## config.mk

```make
export PLATFORM = asap7
export DESIGN_NAME = jtvigil_gfx_rom_resp
export DESIGN_NICKNAME = d
export VERILOG_FILES = /design/src/rtl/jtvigil_gfx_rom_resp.sv
export SDC_FILE = /design/constraint.sdc
export NUM_CORES = 1
export LEC_CHECK = 0
export BUFFER_PORTS_ARGS = -buffer_cell BUFx2_ASAP7_75t_R
export CAP_MARGIN = 20
export CORE_MARGIN = 0.5
export CORE_UTILIZATION = 30
export CORNER = TC
export DETAILED_ROUTE_END_ITERATION = 7
export GPL_TIMING_DRIVEN = 1
export PLACE_DENSITY = 0.56
export RECOVER_POWER = 25
export SETUP_SLACK_MARGIN = 40.0
export SYNTH_ARGS = -nofsm -noshare
export SYNTH_HDL_FRONTEND = slang
export SYNTH_SLANG_ARGS = --single-unit
```

## constraint.sdc

```tcl
# times in ps, capacitances in fF
create_clock -name clk -period 360 [get_ports clk]
set_clock_uncertainty 20 [all_clocks]
set_input_delay 72 -clock clk [delete_from_list [all_inputs] [get_ports clk]]
set_output_delay 72 -clock clk [all_outputs]
set_load 1 [all_outputs]
```

## src/rtl/jtvigil_gfx_rom_resp.sv

```systemverilog
// Scroll-layer ROM responder: one-word cache per requester, round-robin miss fill over a 16-bit SDRAM channel.
// Optional miss statistics counter enabled by defining JTVIGIL_ROMRESP_STATS_EN.
module jtvigil_gfx_rom_resp #(
  parameter int              AW1     = 17,
  parameter int              AW2     = 18,
  parameter int              SAW     = 22,
  parameter logic [SAW-1:0]  OFFSET2 = 22'h04_0000
) (
  input  logic            clk,
  input  logic            rst,
  input  logic [AW1-1:0]  scr1_addr,
  input  logic            scr1_cs,
  output logic [31:0]     scr1_data,
  output logic            scr1_ok,
  input  logic [AW2-1:0]  scr2_addr,
  input  logic            scr2_cs,
  output logic [31:0]     scr2_data,
  output logic            scr2_ok,
  output logic [SAW-1:0]  sdram_addr,
  output logic            sdram_req,
  input  logic            sdram_ack,
  input  logic            sdram_dst,
  input  logic            sdram_rdy,
  input  logic [15:0]     sdram_din,
  output logic [15:0]     st_miss
);

  typedef enum logic [1:0] {IDLE, REQ, BEAT0, BEAT1} state_t;

  state_t          state_q;
  logic [AW1-1:0]  tag1_q;
  logic [AW2-1:0]  tag2_q;
  logic            valid1_q, valid2_q;
  logic [31:0]     data1_q, data2_q;
  logic            slot_q;
  logic            rr_q;
  logic [AW2-1:0]  lat_q;
  logic [15:0]     low_q;
  logic            req_q;
  logic [SAW-1:0]  addr_q;

  logic            hit1, hit2, miss1, miss2, any_miss, beat;
  logic            slot_d;
  logic [AW2-1:0]  lat_d;
  logic [SAW-1:0]  addr_d;

  assign hit1     = valid1_q && (tag1_q == scr1_addr);
  assign hit2     = valid2_q && (tag2_q == scr2_addr);
  assign miss1    = scr1_cs && !hit1;
  assign miss2    = scr2_cs && !hit2;
  assign any_miss = miss1 || miss2;
  assign beat     = sdram_dst && sdram_rdy;

  // rr_q names the slot preferred on a double miss: the one not served last
  assign slot_d = miss2 && (!miss1 || rr_q);
  assign lat_d  = slot_d ? scr2_addr : AW2'(scr1_addr);
  assign addr_d = slot_d ? (OFFSET2 + SAW'({scr2_addr, 1'b0})) : SAW'({scr1_addr, 1'b0});

  always_ff @(posedge clk) begin
    if (rst) begin
      state_q  <= IDLE;
      req_q    <= 1'b0;
      addr_q   <= '0;
      valid1_q <= 1'b0;
      valid2_q <= 1'b0;
      tag1_q   <= '0;
      tag2_q   <= '0;
      data1_q  <= '0;
      data2_q  <= '0;
      rr_q     <= 1'b0;
      slot_q   <= 1'b0;
      lat_q    <= '0;
    end else begin
      case (state_q)
        IDLE: if (any_miss) begin
          slot_q  <= slot_d;
          lat_q   <= lat_d;
          addr_q  <= addr_d;
          req_q   <= 1'b1;
          state_q <= REQ;
        end
        REQ: if (sdram_ack) begin
          req_q   <= 1'b0;
          state_q <= BEAT0;
        end
        BEAT0: if (beat) begin
          low_q   <= sdram_din;
          state_q <= BEAT1;
        end
        BEAT1: if (beat) begin
          if (slot_q) begin
            data2_q  <= {sdram_din, low_q};
            tag2_q   <= lat_q;
            valid2_q <= 1'b1;
          end else begin
            data1_q  <= {sdram_din, low_q};
            tag1_q   <= lat_q[AW1-1:0];
            valid1_q <= 1'b1;
          end
          rr_q    <= ~slot_q;
          state_q <= IDLE;
        end
        default: state_q <= IDLE;
      endcase
    end
  end

  assign scr1_data  = data1_q;
  assign scr2_data  = data2_q;
  assign scr1_ok    = scr1_cs && hit1;
  assign scr2_ok    = scr2_cs && hit2;
  assign sdram_addr = addr_q;
  assign sdram_req  = req_q;

`ifdef JTVIGIL_ROMRESP_STATS_EN
  logic [15:0] miss_cnt_q;

  always_ff @(posedge clk) begin
    if (rst) begin
      miss_cnt_q <= '0;
    end else if (state_q == IDLE && any_miss && miss_cnt_q != 16'hFFFF) begin
      miss_cnt_q <= miss_cnt_q + 16'd1;
    end
  end

  assign st_miss = miss_cnt_q;
`else
  assign st_miss = '0;
`endif

endmodule
```

## asap7_excerpts/config.mk

```make
# Excerpt of asap7/config.mk
# The design's config.mk overrides what is set with ?=.
export DONT_USE_CELLS          = *x1p*_ASAP7* *xp*_ASAP7*
export DONT_USE_CELLS          += SDF* ICG*
export IO_PLACER_H             ?= M4
export IO_PLACER_V             ?= M5
export MIN_ROUTING_LAYER       ?= M2
export MIN_CLK_ROUTING_LAYER   ?= M4
export MAX_ROUTING_LAYER       ?= M7
```

## asap7_excerpts/tech.lef

```lef
# Excerpt of asap7/lef/asap7_tech_1x_201209.lef
LAYER M1
  TYPE ROUTING ;
  DIRECTION VERTICAL ;
  PITCH 0.036 ;
  WIDTH 0.018 ;
END M1
LAYER M2
  TYPE ROUTING ;
  DIRECTION HORIZONTAL ;
  WIDTH 0.018 ;
  PITCH 0.045 0.036 ;
END M2
LAYER M3
  TYPE ROUTING ;
  DIRECTION VERTICAL ;
  PITCH 0.036 ;
  WIDTH 0.018 ;
END M3
LAYER M4
  TYPE ROUTING ;
  DIRECTION HORIZONTAL ;
  PITCH 0.048 ;
  WIDTH 0.024 ;
END M4
LAYER M5
  TYPE ROUTING ;
  DIRECTION VERTICAL ;
  PITCH 0.048 ;
  WIDTH 0.024 ;
END M5
LAYER M6
  TYPE ROUTING ;
  DIRECTION HORIZONTAL ;
  PITCH 0.064 ;
  WIDTH 0.032 ;
END M6
LAYER M7
  TYPE ROUTING ;
  DIRECTION VERTICAL ;
  PITCH 0.064 ;
  WIDTH 0.032 ;
  TYPE ROUTING ;
  DIRECTION VERTICAL ;
END M7
# Excerpt of asap7/lef/asap7sc7p5t_28_R_1x_220121a.lef
SITE asap7sc7p5t
  CLASS CORE ;
  SIZE 0.054 BY 0.270 ;
END asap7sc7p5t
```

## asap7_excerpts/setRC.tcl

```tcl
# Excerpt of asap7/setRC.tcl
# Resistance in kohm and capacitance in fF, per um of wire. Final timing uses extracted values instead.
set_layer_rc -layer M2 -resistance 4.62311E-02 -capacitance 1.84542E-01
set_layer_rc -layer M3 -resistance 3.63251E-02 -capacitance 1.53955E-01
set_layer_rc -layer M4 -resistance 2.03083E-02 -capacitance 1.89434E-01
set_layer_rc -layer M5 -resistance 1.93005E-02 -capacitance 1.71593E-01
set_layer_rc -layer M6 -resistance 1.18619E-02 -capacitance 1.76146E-01
set_layer_rc -layer M7 -resistance 1.25311E-02 -capacitance 1.47030E-01
set_wire_rc -signal -resistance 3.23151E-02 -capacitance 1.73323E-01
set_wire_rc -clock -resistance 5.13971E-02 -capacitance 1.44549E-01
```

## asap7_excerpts/cells.lib

```liberty
/* Excerpt of the cell library that the flow read, with its values unchanged. It holds, for a
   selection of cell families, the type with the most instances after synthesis of run 1. Some cells
   of the worst setup path after synthesis of run 1 are included. Some of that path's arcs have
   their delay table, with only the index points near the path's slews and loads. Of an arc's
   conditions, only those that set its delay on the path are kept. All files have the units and
   conditions of the first. Everything else is left out. */
/* asap7/lib/NLDM/asap7sc7p5t_INVBUF_RVT_TT_nldm_220122.lib.gz */
library (asap7sc7p5t_INVBUF_RVT_TT_nldm_211120) {
  delay_model : table_lookup;
  capacitive_load_unit (1,ff);
  leakage_power_unit : "1pW";
  time_unit : "1ps";
  voltage_unit : "1V";
  nom_temperature : 25;
  nom_voltage : 0.7;
  operating_conditions (PVT_0P7V_25C) {
    process : 1;
    temperature : 25;
    voltage : 0.7;
  }
  lu_table_template (delay_template_7x7_x1) {
    variable_1 : input_net_transition;
    variable_2 : total_output_net_capacitance;
  }
  cell (BUFx12f_ASAP7_75t_R) {
    area : 0.26244;
    pin (Y) {
      direction : output;
      function : "A";
      timing () {
        related_pin : "A";
        timing_sense : positive_unate;
        timing_type : combinational;
        cell_rise (delay_template_7x7_x1) {
          index_1 ("20, 40");
          index_2 ("5.76, 11.52");
          values ( \
            "20.194, 22.7676", \
            "25.062, 27.7024" \
          );
        }
      }
    }
    pin (A) {
      direction : input;
      capacitance : 2.34288;
      rise_capacitance : 2.34288;
      fall_capacitance : 2.34141;
    }
  }
  cell (BUFx2_ASAP7_75t_R) {
    area : 0.0729;
    leakage_power () {
      value : 136.426;
    }
    pin (Y) {
      direction : output;
      function : "A";
    }
    pin (A) {
      direction : input;
      capacitance : 0.534279;
      rise_capacitance : 0.534279;
      fall_capacitance : 0.53423;
    }
  }
  cell (INVx1_ASAP7_75t_R) {
    area : 0.04374;
    leakage_power () {
      value : 51.1588;
    }
    pin (Y) {
      direction : output;
      function : "!A";
    }
    pin (A) {
      direction : input;
      capacitance : 0.619928;
      rise_capacitance : 0.619928;
      fall_capacitance : 0.619647;
    }
  }
}
/* asap7/lib/NLDM/asap7sc7p5t_OA_RVT_TT_nldm_211120.lib.gz */
library (asap7sc7p5t_OA_RVT_TT_nldm_211120) {
  lu_table_template (delay_template_7x7_x1) {
    variable_1 : input_net_transition;
    variable_2 : total_output_net_capacitance;
  }
  cell (OA211x2_ASAP7_75t_R) {
    area : 0.11664;
    leakage_power () {
      value : 158.446;
    }
    pin (Y) {
      direction : output;
      function : "(A1 * B * C) + (A2 * B * C)";
    }
    pin (A1) {
      direction : input;
      capacitance : 0.488092;
      rise_capacitance : 0.483123;
      fall_capacitance : 0.488092;
    }
    pin (A2) {
      direction : input;
      capacitance : 0.516908;
      rise_capacitance : 0.516651;
      fall_capacitance : 0.516908;
    }
    pin (B) {
      direction : input;
      capacitance : 0.393812;
      rise_capacitance : 0.393812;
      fall_capacitance : 0.387549;
    }
    pin (C) {
      direction : input;
      capacitance : 0.404454;
      rise_capacitance : 0.404454;
      fall_capacitance : 0.395856;
    }
  }
  cell (OA31x2_ASAP7_75t_R) {
    area : 0.2187;
    pin (Y) {
      direction : output;
      function : "(A1 * B1) + (A2 * B1) + (A3 * B1)";
      timing () {
        related_pin : "A1";
        timing_sense : positive_unate;
        timing_type : combinational;
        cell_rise (delay_template_7x7_x1) {
          index_1 ("5, 10, 20");
          index_2 ("1.44, 2.88");
          values ( \
            "27.7144, 31.7288", \
            "29.1432, 33.15", \
            "32.2112, 36.2225" \
          );
        }
      }
    }
    pin (A1) {
      direction : input;
      capacitance : 0.881756;
      rise_capacitance : 0.865563;
      fall_capacitance : 0.881756;
    }
    pin (A2) {
      direction : input;
      capacitance : 0.886317;
      rise_capacitance : 0.871746;
      fall_capacitance : 0.886317;
    }
    pin (A3) {
      direction : input;
      capacitance : 1.06364;
      rise_capacitance : 1.06364;
      fall_capacitance : 1.06217;
    }
    pin (B1) {
      direction : input;
      capacitance : 0.5018;
      rise_capacitance : 0.5018;
      fall_capacitance : 0.494049;
    }
  }
}
/* asap7/lib/NLDM/asap7sc7p5t_SEQ_RVT_TT_nldm_220123.lib */
library (asap7sc7p5t_SEQ_RVT_TT_nldm_220123) {
  cell (DFFHQNx1_ASAP7_75t_R) {
    area : 0.2916;
    leakage_power () {
      value : 229.737;
    }
    pin (QN) {
      direction : output;
      function : "IQN";
    }
    pin (CLK) {
      direction : input;
      capacitance : 0.474736;
      rise_capacitance : 0.474467;
      fall_capacitance : 0.474736;
    }
    pin (D) {
      direction : input;
      capacitance : 0.558822;
      rise_capacitance : 0.558822;
      fall_capacitance : 0.555706;
    }
    ff (IQN,IQNN) {
      clocked_on : "CLK";
      next_state : "!D";
    }
  }
}
/* asap7/lib/NLDM/asap7sc7p5t_SIMPLE_RVT_TT_nldm_211120.lib.gz */
library (asap7sc7p5t_SIMPLE_RVT_TT_nldm_211120) {
  lu_table_template (delay_template_7x7_x1) {
    variable_1 : input_net_transition;
    variable_2 : total_output_net_capacitance;
  }
  cell (NAND2x1_ASAP7_75t_R) {
    area : 0.08748;
    leakage_power () {
      value : 91.2355;
    }
    pin (Y) {
      direction : output;
      function : "(!A) + (!B)";
    }
    pin (A) {
      direction : input;
      capacitance : 0.990183;
      rise_capacitance : 0.990183;
      fall_capacitance : 0.953971;
    }
    pin (B) {
      direction : input;
      capacitance : 0.990331;
      rise_capacitance : 0.988843;
      fall_capacitance : 0.990331;
    }
  }
  cell (NOR2x2_ASAP7_75t_R) {
    area : 0.1458;
    pin (Y) {
      direction : output;
      function : "(!A * !B)";
      timing () {
        related_pin : "A";
        timing_sense : negative_unate;
        timing_type : combinational;
        cell_rise (delay_template_7x7_x1) {
          index_1 ("10, 20, 40");
          index_2 ("2.88, 5.76");
          values ( \
            "13.8412, 19.5567", \
            "16.5588, 22.3175", \
            "20.3832, 27.1956" \
          );
        }
      }
    }
    pin (A) {
      direction : input;
      capacitance : 1.93079;
      rise_capacitance : 1.86264;
      fall_capacitance : 1.93079;
    }
    pin (B) {
      direction : input;
      capacitance : 2.05083;
      rise_capacitance : 2.05083;
      fall_capacitance : 2.04352;
    }
  }
  cell (OR5x1_ASAP7_75t_R) {
    area : 0.11664;
    pin (Y) {
      direction : output;
      function : "(A) + (B) + (C) + (D) + (E)";
      timing () {
        related_pin : "E";
        timing_sense : positive_unate;
        timing_type : combinational;
        cell_fall (delay_template_7x7_x1) {
          index_1 ("10, 20");
          index_2 ("1.44, 2.88, 5.76");
          values ( \
            "51.051, 58.3369, 70.1981", \
            "52.9409, 60.2208, 72.0801" \
          );
        }
      }
    }
    pin (A) {
      direction : input;
      capacitance : 0.516661;
      rise_capacitance : 0.516661;
      fall_capacitance : 0.515297;
    }
    pin (B) {
      direction : input;
      capacitance : 0.469667;
      rise_capacitance : 0.458156;
      fall_capacitance : 0.469667;
    }
    pin (C) {
      direction : input;
      capacitance : 0.468006;
      rise_capacitance : 0.456165;
      fall_capacitance : 0.468006;
    }
    pin (D) {
      direction : input;
      capacitance : 0.468636;
      rise_capacitance : 0.457041;
      fall_capacitance : 0.468636;
    }
    pin (E) {
      direction : input;
      capacitance : 0.505944;
      rise_capacitance : 0.493509;
      fall_capacitance : 0.505944;
    }
  }
  cell (XNOR2x2_ASAP7_75t_R) {
    area : 0.16038;
    pin (Y) {
      direction : output;
      function : "(A * B) + (!A * !B)";
      timing () {
        related_pin : "B";
        timing_sense : negative_unate;
        timing_type : combinational;
        when : "!A";
        cell_fall (delay_template_7x7_x1) {
          index_1 ("5, 10");
          index_2 ("1.44, 2.88");
          values ( \
            "34.1295, 37.7838", \
            "35.6131, 39.2336" \
          );
        }
      }
    }
    pin (A) {
      direction : input;
      capacitance : 0.972655;
      rise_capacitance : 0.968393;
      fall_capacitance : 0.972655;
    }
    pin (B) {
      direction : input;
      capacitance : 0.940348;
      rise_capacitance : 0.940348;
      fall_capacitance : 0.83577;
    }
  }
}
```

* The excerpt's cells in the synthesized netlist of run 1 *
cells by type
  library cell                   count  area of all instances (um^2)
  DFFHQNx1                       141    41.116
  NAND2x1                        102    8.923
  OA211x2                        100    11.664
  INVx1                          95     4.155
  BUFx2                          60     4.374
  OA31x2                         34     7.436
  XNOR2x2                        24     3.849
  OR5x1                          8      0.933
  BUFx12f                        5      1.312
  NOR2x2                         1      0.146
  types not in the excerpt (24)  158    15.790
  all cells                      728    99.698

* Slew, load and delay along the worst setup path after synthesis of run 1 *
OpenSTA, ideal clock, no wires.

launch
  path kind = input -> register
  arrival at the input port = 72.0 ps

arc by arc
  library cell  timing arc  edge in and out  input transition (ps)  load capacitance (fF)  arc delay (ps)  arrival at the output (ps)
  XNOR2x2       B to Y      rise to fall     0.0                    1.06                   31.7            103.7
  OR4x1         A to Y      fall to fall     10.9                   0.51                   31.5            135.2
  OR5x1         E to Y      fall to fall     12.5                   2.21                   55.4            190.6
  OA21x2        A1 to Y     fall to fall     26.9                   2.34                   31.4            222.0
  BUFx12f       A to Y      fall to fall     14.6                   11.03                  21.9            243.9
  NOR2x2        A to Y      fall to rise     12.0                   5.15                   18.9            262.8
  BUFx12f       A to Y      rise to rise     27.2                   8.66                   23.2            286.0
  OA31x2        A1 to Y     rise to rise     12.2                   0.56                   27.4            313.4

end of the path
  data arrival time = 313.4 ps
  data required time = 320.3 ps
  slack = 6.9 ps

==> flow_results.org, run 1 <==
** Status
- Outcome :: complete, but fails checks
- The final reports fail on setup timing.

** STA
- Crit path setup slack, layout :: -56.8 ps
- For the pin with the worst max-slew slack, the measured transition is 211 ps.
- The number of max-slew violations in the final report is 0.
- Timing would allow up to 2400 MHz.
- The worst pin sits at a relative slew slack of 34.2%.
- Counting I/O delays and the setup requirement, the final critical path takes 417 ps.
- Setup_tns :: -88.6 ps
- Setup repair after global routing could not meet its margin everywhere.
- After layout, the worst path uses 116% of the clock period.
- Hold Slack :: 9.65 ps
- Setup violations remaining at the end of the flow were counted as 2.
- Hold Violations, Final :: 0

** Worst hold path
- Hold/Removal Path Class :: input port to register

** Yosys
- Unique masters post-synth :: 34
- For this run, the number of Yosys warnings is 1.
- After synthesis the netlist holds a flip-flop and latch count of 141.
- Fraction of the mapped netlist area in adder cells :: 0%
- Of the total synthesized cell area, the portion taken by AND, OR, NAND and NOR gates is 17.0%.
- Cells after Synth :: between 700 and 800
- Main combinational cell family by area after synthesis :: compound AO/OA/AOI/OAI gates
- Sequential element share of the synthesized area :: 41.2%
- The synthesized netlist devotes under 10% of its cell area to XOR and XNOR gates.
- Mapped Avg Cell Area :: roughly 0.14 sq um
- Summing the areas of all compound-gate instances in the mapped netlist gives 26.3% of the synthesized area.
- The cell area that synthesis handed to floorplanning was 99.7 sq um.

** Global route
- Wire length of the first global-routing pass :: 3620 um
- GR Overflow Total :: 0
- Number of global-route vias before repair :: 6662
- Entering global routing, the biggest net connects approximately 70 pins.
- GRT Total Usage :: under 10%

** Clock network
- The clock passes through at most 2 buffers.
- # H-tree levels :: 4
- The cell sitting at the root of the clock tree is a BUFx4.
- The tree built by TritonCTS fans out to 141 sinks.
- TritonCTS built the clock tree.
- Num CTS Buffers :: 17
- Worst skew pair latency :: around 84 ps
- Worst-path clk slew :: 16 ps

** Routing
- The routed design has 2430 um of wire.
- After detailed routing, the M3 layer carries between 1000 and 1500 um of wire.
- Iteration-0 DRC Markers :: roughly 140
- Via-per-instance ratio :: 6.97
- Routed length on M4 :: 174 um
- Number of detailed-routing iterations run before antenna repair :: 4
- After detailed routing, the number of remaining DRC violations is 0.
- Number of nets still failing antenna checks after routing :: 0
- Detailed routing inserted a total of 7334 vias.
- Average wire per standard cell :: 2.31 um
- The detailed router put a total of ~1100 um of wire on M2.

** Floorplanning
- Die Y :: 19.2 um
- 163 I/O pins were placed.
- The die covers roughly 370 sq um.
- Die extent in x :: 19.2 um
- After floorplanning, the core was sized to cover 328 sq um.
- Once the floorplan was initialized, standard cells occupied 30.4% of the core.
- Row generation in the floorplan step produced 67 rows.

** Critical path
- Cell mode on critical path :: OR5x1
- Sequence of cells on the critical path :: XNOR2x2, OR5x1, OR5x1, NOR2x1, AND2x2, BUFx3
- On the critical path, the stage with the largest delay is an instance of DFFHQNx1.
- The worst setup path is launched from a register.
- Critical path type :: register to primary output
- Required time of the critical path :: approximately 270 ps
- The largest single stage delay on the critical path is 59 ps.
- STA puts the critical path data arrival time at 325 ps.
- The worst setup path is captured at a primary output.
- Maximum fanout count along the critical path :: 2

** Placed design
- Routability-driven placement finished with a final weighted congestion of 0.578.
- In this run the cell area measured after placement is about 110 sq um.
- Detail Placement HPWL :: 1710 um
- Port bufs :: 143
- OpenSTA, run right after detailed placement, puts the worst setup slack at -13.8 ps.
- Once placement completed, the tool counted placed cells totaling 986.

** Power
- Power spread over the standard cell area amounts to 9930 nW/um^2.
- VDD IR max :: 3420 uV
- Switching Fraction :: 24.9%
- The design draws 1.20 mW.
- Leakage power :: about 110 nW
- Switching pwr :: 0.299 mW
- The internal power of the cells totals around 0.9 mW.
- Clock share of power :: roughly two fifths
- Part of the total power dissipated in sequential elements :: around 44%
- Combinational Power Share :: 15.2%

** Layout
- Post-layout instance count excluding filler cells :: 1052
- Number of antenna cells inserted :: 0
- Once layout is complete, the utilization of the core stands at a little under two fifths.
- Proportion of layout cells with a drive suffix above 1 :: ~50%
- Fin area :: 121 sq um
- From synthesis to final layout, the design area changed by 21.2%.
- After filler insertion, the fill cell instance count of the layout stands at 1591.
- Final #Nets :: 964

** Job
- Reported max-cap violation count :: 0
[cell families (layout without fill, tap and decap cells)]
group,count (synthesis),count (layout)
compound gates,198,198
xor+xnor,27,27
buf+inv,175,347
flops,141,141
other cells,1,19
simple gates,186,186
[worst max-delay path: cells and delay by family (launching register included)]
family                 cells  cell delay (ps)
AND/OR/NAND/NOR            4              123
flip-flops                 1               59
XOR/XNOR                   1               41
buffers and inverters      1               16
[layer usage]
metal	GRT usage [%]	part of all wire [%]	vias up
M7	0	0	-
M6	0	0	0
M5	2.06	3.0	0
M4	2.41	7.2	115
M3	14.5	44	384
M2	20.2	46	4038
M1	-	-	2797
[layout make-up]
| class | count | area (sq um) | share of cell area [%] |
|---|---|---|---|
| multi-input cells | 411 | 47.5 | 39.3 |
| flip-flops and latches | 141 | 41.1 | 34.0 |
| repair buffers | 211 | 17.1 | 14.2 |
| clock buffers | 25 | 5.07 | 4.20 |
| inverters | 105 | 4.74 | 3.92 |
| well taps | 134 | 3.91 | 3.23 |
| tie cells | 19 | 0.831 | 0.688 |
| clock inverters | 6 | 0.510 | 0.422 |
[sequential cells by signal (all words and copies together) (netlist names)]
| signal | cells |
|---|---|
| scr2_data | 32 |
| low_q | 16 |
| valid1_q | 1 |
| rr_q | 1 |
| sdram_req | 1 |
| valid2_q | 1 |
| scr1_data | 32 |
| tag2_q | 18 |
| slot_q | 1 |
| sdram_addr | 2 |
| state_q | 2 |
| tag1_q | 17 |
| lat_q | 17 |
[placed cells by master, fill, tap and decap left out, types with 2 or more instances in the layout]
cell / Yosys / layout
INVx3: 0 / 4
DFFHQNx1: 141 / 141
AO21x1: 7 / 6
AND2x2: 3 / 3
BUFx6f: 2 / 15
INVx2: 10 / 10
OA21x2: 38 / 38
NAND2x1: 102 / 102
AND3x1: 23 / 23
OR3x1: 20 / 20
OR5x1: 8 / 8
AOI21x1: 3 / 3
BUFx24: 0 / 2
TIELOx1: 1 / 19
OA31x2: 34 / 34
INVx1: 95 / 95
BUFx3: 2 / 34
OA211x2: 100 / 100
NOR3x1: 3 / 3
XNOR2x1: 3 / 3
OR4x1: 11 / 11
BUFx2: 60 / 163
AO32x2: 2 / 2
NOR2x1: 11 / 11
AND4x1: 2 / 2
OR2x2: 2 / 2
OAI22x1: 5 / 5
AO22x1: 4 / 4
BUFx10: 0 / 20
XNOR2x2: 24 / 24
OAI21x1: 2 / 2
[Yosys cell counts]
library cell,n,area [sq um]
XNOR2x2,24,3.85
OA21x2,38,3.88
OR5x1,8,0.933
OR4x1,11,1.12
TIELOx1,1,0.0437
OR2x2,2,0.175
AOI21x1,3,0.350
BUFx3,2,0.175
NAND2x1,102,8.92
AO22x1,4,0.525
AO222x2,1,0.175
OA211x2,100,11.7
AND2x2,3,0.262
BUFx4f,1,0.117
INVx1,95,4.16
AND4x1,2,0.204
OA31x2,34,7.44
BUFx6f,2,0.292
NOR2x2,1,0.146
DFFHQNx1,141,41.1
NOR3x1,3,0.481
NOR2x1,11,0.962
OR3x1,20,1.75
AO32x2,2,0.262
OAI22x1,5,0.729
AO21x1,7,0.612
BUFx2,60,4.37
OAI21x1,2,0.233
AND3x1,23,2.01
INVx2,10,0.583
BUFx12f,5,1.31
XNOR2x1,3,0.525
AOI211x1,1,0.175
AO221x1,1,0.146
[power groups by stage]
stage	sequential [mW]	combinational [mW]	clock, mW
after CTS	0.526	0.182	0.497
final	0.526	0.182	0.492
after floorplan	0.539	0.135	0
after detailed placement	0.541	0.173	0
after global routing	0.527	0.191	0.513
after global placement	0.542	0.173	0
[final timing paths]
path	startpoint	slack, ps	cells after the start	end
worst max-delay path	tag2_q[13]	-57	6	scr2_ok
worst min-delay path	scr2_addr[5]	10	3	lat_q[5]
worst max register to register	tag2_q[1]	1	9	lat_q[0]
worst min register to register	valid1_q	37	1	valid1_q
[timing repair]
item,in CTS,in global routing
hold endpoints to repair,27,0
endpoints found under the setup margin,24,24
hold buffers,17,0
cloned,2,1
pin swaps,17,26
setup buffers,14,1
resized for setup,11,4
Power figures use the tool's default switching activity.
==> inputs of run 2 (changes only) <==
==> constraint.sdc (replaced) <==
# times in ps, capacitances in fF
create_clock -name clk -period 360 [get_ports clk]
set_clock_uncertainty 20 [all_clocks]
set_input_delay 54 -clock clk [delete_from_list [all_inputs] [get_ports clk]]
set_output_delay 54 -clock clk [all_outputs]
set_load 1 [all_outputs]
==> run 2 against run 1 <==
Critical path type unchanged. Clock-buffer cell count is 2 higher. The run still ends with setup timing unresolved. Setup slack better by 17 ps. Register-to-register slack worse by 3 ps. Critical path depth is 1 higher. Fmax is 4.3% higher. Final cell count is 5.6% higher. Global-route usage is 0.23 points higher.
==> flow_results.org, run 2 (synthesized netlist as in run 1, its figures left out) <==
** Worst hold path
- Source of the worst hold timing path :: rst
- Hold/Removal Path Class :: input port to register

** Routing
- The initial detailed-routing violation count was 100 (-29%).
- M2 Wirelength :: 1110 um (-0.18%)
- Vias after detailed routing :: 7655 (+4.4%)
- The final routed wire length divided by cell count was 2.26 um (-2.0%).
- The M4 wirelength from detailed routing came to 230 um (+32%).
- The ratio of routed vias to standard cells came to 6.89 (-1.2%).
- The final routed wirelength across all metal layers came to 2510 um (+3.5%).
- The total DRC errors in the routed layout came to 0 (unchanged).
- The number of detailed-routing iterations run before antenna repair came to 6 (+2).
- M3 routed wirelength :: 1100 um (+2.8%)
- The number of routed nets with antenna violations was 0 (unchanged).

** Floorplanning
- The initial core utilization came to 30.4% (unchanged).
- The area enclosed by the die boundary is 370 sq um (unchanged).
- I/O pin count :: 163 (unchanged)
- Placement Rows :: 67 (unchanged)
- Area of the core :: 328 sq um (unchanged)
- The horizontal die dimension was 19.2 um (unchanged).
- Die Y :: 19.2 um (unchanged)

** Clock network
- The clock transition at the registers of the reported paths is 16 ps (about the same).
- Clock tree from TritonCTS :: done
- Sink Count :: 141 (unchanged)
- Worst skew pair latency :: 86 ps (about the same)
- Clock root buffer master :: BUFx4
- The deepest clock path buffer count was 2 (unchanged).
- Num CTS Buffers :: 17 (unchanged)
- # H-tree levels :: 4 (unchanged)

** Power
- Overall power after layout :: 1.22 mW (+1.9%)
- VDD IR max :: 3360 uV (-1.9%)
- Power density relative to cell area :: 9740 nW/um^2 (-1.9%)
- Leakage power :: 120 nW (+4.4%)

** Placed design
- Worst slack at placement :: 4.94 ps (+18.7 ps)
- The post-placement cell area was 111 sq um (-0.91%).
- The post-DP HPWL was 1690 um (-1.4%).
- Port bufs :: 143 (unchanged)
- Routability Congestion :: 0.557 (-3.5%)

** Global route
- GR Overflow Total :: 0 (unchanged)
- Number of global-route vias before repair :: 6727 (+0.98%)
- The global-route wire length before repair was 3680 um (+1.7%).
- The largest net degree at the start of global routing came to 122 (+77%).
- GRT Total Usage :: 8.23% (+0.23 points)

** STA
- The worst slew slack as a fraction of its limit is 24.7% (-9.4 points).
- Achievable clock frequency :: 2500 MHz (+4.3%)
- Slew at the pin with the worst max-slew slack :: 241 ps (+30.2 ps)
- Period utilization :: 111% (-4.7 points)
- Hold Slack :: 8.32 ps (-1.33 ps)
- Final setup violation count :: 3 (+1)
- Hold Violations, Final :: 0 (unchanged)
- RSZ-0062 raised after global routing :: yes
- Crit path setup slack, layout :: -39.8 ps (+17.0 ps)
- The number of max-slew violations in the final report was 0 (unchanged).
- Min Clock Period, post-route :: 400 ps (-17.0 ps)

** Critical path
- Cell mode on critical path :: OR4x1
- The critical path goes through XNOR2x2, AO21x1, OR4x1, OR4x1, NOR2x1, AND2x2, BUFx3.
- WP buf/inv :: 1 (unchanged)
- On the critical path, the stage with the largest delay is an instance of DFFHQNx1.
- The critical path arrival is 326 ps (about the same).
- Required time of the critical path :: 286 ps (+18 ps)
- In this run the worst setup path begins at tag2_q[1].
- The worst register-to-register path begins at tag2_q[1].
- Family with the most delay on the worst path :: simple AND/OR/NAND/NOR gates
- Maximum fanout count along the critical path :: 2 (unchanged)
- The largest stage delay on the critical path is 59 ps (about the same).
- STA classifies the critical path startpoint as a register.
- Critical path type :: register to primary output
- STA classifies the critical path endpoint as a primary output.

** Layout
- The core utilization of the finished layout is 38.2% (+1.4 points).
- From synthesis to final layout, the design area changed by 25.9%.
- Total area of sequential cells :: 41.1 sq um (about the same)
- Fin area :: 126 sq um (+3.8%)
- The final-layout fill cell count was 1634 (+2.7%).
- The top cell types in the final layout, fill and taps aside, are BUFx2 (221), DFFHQNx1 (140), NAND2x1 (102).
- The number of nets in the final layout was 1022 (+6.0%).
- Leaving out fill and tap cells, the most frequent cell in the layout is BUFx2.
- Proportion of layout cells with a drive suffix above 1 :: 53.1% (+3.2 points)
- The number of inserted diodes is 0 (unchanged).
- Area of the multi-input gates :: 47.8 sq um (+0.52%)

** Status
- Outcome :: complete, but fails checks
- Violations in the final reports :: setup timing

** Job
- The number of max-cap violations was 0 (unchanged).
## run 2: final cells by class
class	instances	share of cell area, %
clock buffer	27	4.23
timing repair buffer	269	17.1
tap	134	3.11
sequential	141	32.8
inverter	105	3.75
clock inverter	5	0.348
tie	19	0.662
multi-input combinational	411	38.1
## run 2: routing by layer
metal	vias up	global-route usage [%]
M4	118	2.41
M2	4135	21.0
M3	487	14.8
M5	2	2.26
M7	-	0
M1	2913	-
M6	0	0
## run 2: worst paths after layout
path	to	slack [ps]	cells after the start
setup / recovery	scr2_ok	-40	7
hold / removal	sdram_addr[19]	8	4
setup reg to reg	lat_q[16]	-2	9
hold reg to reg	valid1_q	38	1
## run 2: worst reg2reg max path, stage by stage (launching register included)
cell      delay (ps)
DFFHQNx1          58
BUFx3             28
AO22x2            26
OR5x1             44
OR4x1             42
OA21x2            41
BUFx3             27
BUFx3             18
OA31x2            22
OA31x2            28
## run 2: where the power goes
part	internal (mW)	switching, mW
clock network	0.309	0.194
logic	0.101	0.0943
registers	0.509	0.0163
## run 2: repair_timing
item                       4_1_cts  5_1_grt
hold endpoints to repair        61        3
gates resized for setup         23        3
pin swaps                       31       16
hold buffers                    73        3
gates cloned                     3        0
setup endpoints to repair       24       24
setup buffers                   16        7
## run 2: stage by stage
step | instances | setup TNS [ps]
global route | 1111 | -117
detailed placement | 977 | 0
floorplan | 746 | 0
global placement | 977 | 0
finish | 1111 | -61.6
CTS | 1101 | -64.6
==> inputs of run 3 (changes only) <==
PLACE_DENSITY = 0.51   (was 0.56)
==> run 3 against run 2 <==
The flow finishes with violations (hold timing, setup timing). Sequential power about the same. Cell area down 0.75%. Power down 2.5%. Largest cell class unchanged. Routed wire length shrank 0.95%. Fmax is 2.5% lower. Clock-buffer cell count shrank 1. Critical endpoint unchanged. First-iteration DRC count rose by 51%. Via count down 1.8%. Clock power shrank 5.0%. Combinational power decreased by 3%. Setup slack lost 10 ps.
==> flow_results.org, run 3 (synthesized netlist as in run 1, its figures left out) <==
** Floorplanning
- The vertical extent of the die came to 19.2 um (unchanged).
- Area of the core :: 328 sq um (unchanged)
- I/O pin count :: 163 (unchanged)
- Die extent in x :: 19.2 um (unchanged)
- Placement Rows :: 67 (unchanged)
- Die area :: 370 sq um (unchanged)
- The initial core utilization was 30.4% (unchanged).

** STA
- The summed negative setup slack over all endpoints was -78.7 ps (-17.1 ps).
- The final cycle utilization of the critical path is 114% (+2.8 points).
- Hold Violations, Final :: 1 (+1)
- Crit path setup slack, layout :: -49.9 ps (-10.1 ps)
- Worst-case headroom to the max-slew limit :: 29.9% (+5.2 points)
- The number of max-slew violations in the final report was 0 (unchanged).
- RSZ-0062 raised after global routing :: yes
- The worst hold margin was -1.78 ps (-10.1 ps).
- Slew at the pin with the worst max-slew slack :: 224 ps (-16.7 ps)
- The post-layout minimum cycle time is 410 ps (+10.1 ps).
- Achievable clock frequency :: 2440 MHz (-2.5%)
- Final setup violation count :: 12 (+9)

** Critical path
- Library cell contributing the largest single delay on the critical path :: DFFHQNx1
- The required time at the endpoint of the critical path came to 286 ps (about the same).
- The critical path arrival was 336 ps (+10 ps).
- Logic depth of the worst setup path including buffers :: 8 (+1)
- The worst setup path is of the register to primary output kind.
- Critical register-to-register path startpoint :: tag2_q[1]
- Type of origin of the critical path :: register
- The minimum setup slack among reg-to-reg paths came to -3 ps (-2 ps).
- Family with the most delay on the worst path :: simple AND/OR/NAND/NOR gates
- The worst reg2reg path depth is 10 (+1).
- Maximum fanout count along the critical path :: 2 (unchanged)
- Timing endpoint of the critical path :: scr2_ok
- WP buf/inv :: 2 (+1)
- The critical path starts at tag2_q[1].
- Critical register-to-register path endpoint :: lat_q[13]
- The largest stage delay on the critical path was 56 ps (-3 ps).
- STA classifies the critical path endpoint as a primary output.
- Walking the worst path, the cells encountered are BUFx3, XNOR2x2, AO21x1, OR4x1, OR4x1, NOR2x1, AND2x2, BUFx3.

** Clock network
- Sink Count :: 141 (unchanged)
- CTS Buffer Depth :: 2 (unchanged)
- Clock root buffer master :: BUFx4
- TritonCTS built the clock tree.
- The clock latency on the worst-skew pair is 85 ps (about the same).
- Worst-path clk slew :: 15 ps (about the same)
- The number of clock buffers inserted by TritonCTS was 17 (unchanged).
- # H-tree levels :: 4 (unchanged)

** Placed design
- The routability congestion estimate from global placement was 0.568 (+2.0%).
- The post-placement cell area is 112 sq um (+0.58%).
- Detail Placement HPWL :: 1730 um (+2.5%)
- Port bufs :: 143 (unchanged)

** Global route
- Wire length of the first global-routing pass :: 3660 um (-0.68%)
- Largest net degree at the start of global routing :: 86 (-30%)
- GR Overflow Total :: 0 (unchanged)
- Number of global-route vias before repair :: 6789 (+0.92%)
- The global routing usage summed across all routing layers is 8.13% (-0.10 points).

** Layout
- The final standard cell area without fillers came to 125 sq um (-0.75%).
- Leaving out fill and tap cells, the most frequent cells in the layout are BUFx2 (219), DFFHQNx1 (140), NAND2x1 (101).
- Area of the multi-input gates :: 47.6 sq um (-0.40%)
- The number of nets in the final layout is 1021 (-0.098%).
- Most common cell after layout, fill and taps aside :: BUFx2
- Total area of sequential cells :: 41.1 sq um (unchanged)
- The fraction of layout cells with a size suffix above 1 is 52.9% (-0.25 points).
- Relative to the synthesized area, the layout overhead comes to 24.9%.
- The final-layout fill cell count came to 1630 (-0.24%).
- The number of inserted diodes was 0 (unchanged).

** Worst hold path
- Hold/Removal Path Class :: input port to register
- The startpoint identified for the worst hold timing path is scr2_addr[1].

** Routing
- The number of detailed-routing iterations run before antenna repair is 4 (-2).
- Routed length on M4 :: 189 um (-18%)
- The via count came to 7515 (-1.8%).
- The total length of routed M3 wires came to 1100 um (+0.36%).
- The final routed wire length divided by cell count was 2.24 um (-0.87%).
- The post-route M2 wirelength is 1120 um (+1.3%).
- The total DRC errors in the routed layout was 0 (unchanged).
- Number of nets still failing antenna checks after routing :: 0 (unchanged)
- The initial detailed-routing violation count came to 151 (+51%).
- The final routed wirelength across all metal layers is 2490 um (-0.95%).
- The ratio of routed vias to standard cells was 6.77 (-1.7%).

** Power
- The total power per unit cell area was 9570 nW/um^2 (-1.7%).
- Overall power after layout :: 1.19 mW (-2.5%)
- The static leakage is 118 nW (-1.5%).
- VDD IR max :: 2780 uV (-17%)

** Status
- The final reports fail on hold timing, setup timing.
- Outcome :: complete, but fails checks

** Job
- The number of max-cap violations is 0 (unchanged).
-- run 3: worst min path at each step --
stage               slack (ps)  endpoint  cells after the start
floorplan                   33  valid1_q                      1
finish                      -2  lat_q[1]                      3
global route                -5  lat_q[1]                      3
detailed placement          38  valid1_q                      1
CTS                         -3  lat_q[1]                      3
global placement            38  valid1_q                      1
-- run 3: power by group --
| part | switching, mW | leakage [nW] | internal (mW) |
|---|---|---|---|
| registers | 0.0172 | 31.1 | 0.509 |
| logic | 0.0912 | 78.8 | 0.0985 |
| clock network | 0.194 | 7.76 | 0.282 |
| total | 0.302 | 118 | 0.890 |
-- run 3: timing repair --
action,4_1_cts,5_1_grt
endpoints found under the setup margin,24,48
hold endpoints to repair,56,6
setup buffers,17,1
cloned,0,1
pin swaps,36,24
resized for setup,11,5
hold buffers,69,5
-- run 3: cell type report --
class                           instances  area share (%)
Tie cell                               19           0.667
Clock buffer                           26            3.91
Tap cell                              134            3.14
Multi-Input combinational cell        411            38.2
Clock inverter                          6           0.421
Sequential cell                       141            33.0
Timing Repair Buffer                  268            16.9
Inverter                              105            3.78
-- run 3: metal layers --
metal | GRT usage, % | part of all wire (%) | up-vias
M7 | 0 | 0 | -
M1 | - | - | 2911
M2 | 20.7 | 45 | 4042
M3 | 14.6 | 44 | 446
M6 | 0 | 0 | 2
M5 | 2.21 | 3.0 | 3
M4 | 2.41 | 7.6 | 111
-- run 3: metrics by stage --
step,std cells,setup WS [ps],utilization (%)
after detailed placement,985,-3.35,34.1
final,1110,-49.9,38.0
after CTS,1103,-56.3,37.8
after global placement,985,-1.73,34.1
after floorplan,746,18.9,-
after global routing,1110,-64.0,38.0
-- run 3: worst reg2reg max path: stages, from the launching register on --
cell and delay, ps:
DFFHQNx1 55, BUFx3 24, BUFx6f 17, AO22x2 25, OR5x1 46, OR4x1 38, BUFx3 22, OAI21x1 21
BUFx3 31, OA21x2 27, OA31x2 25
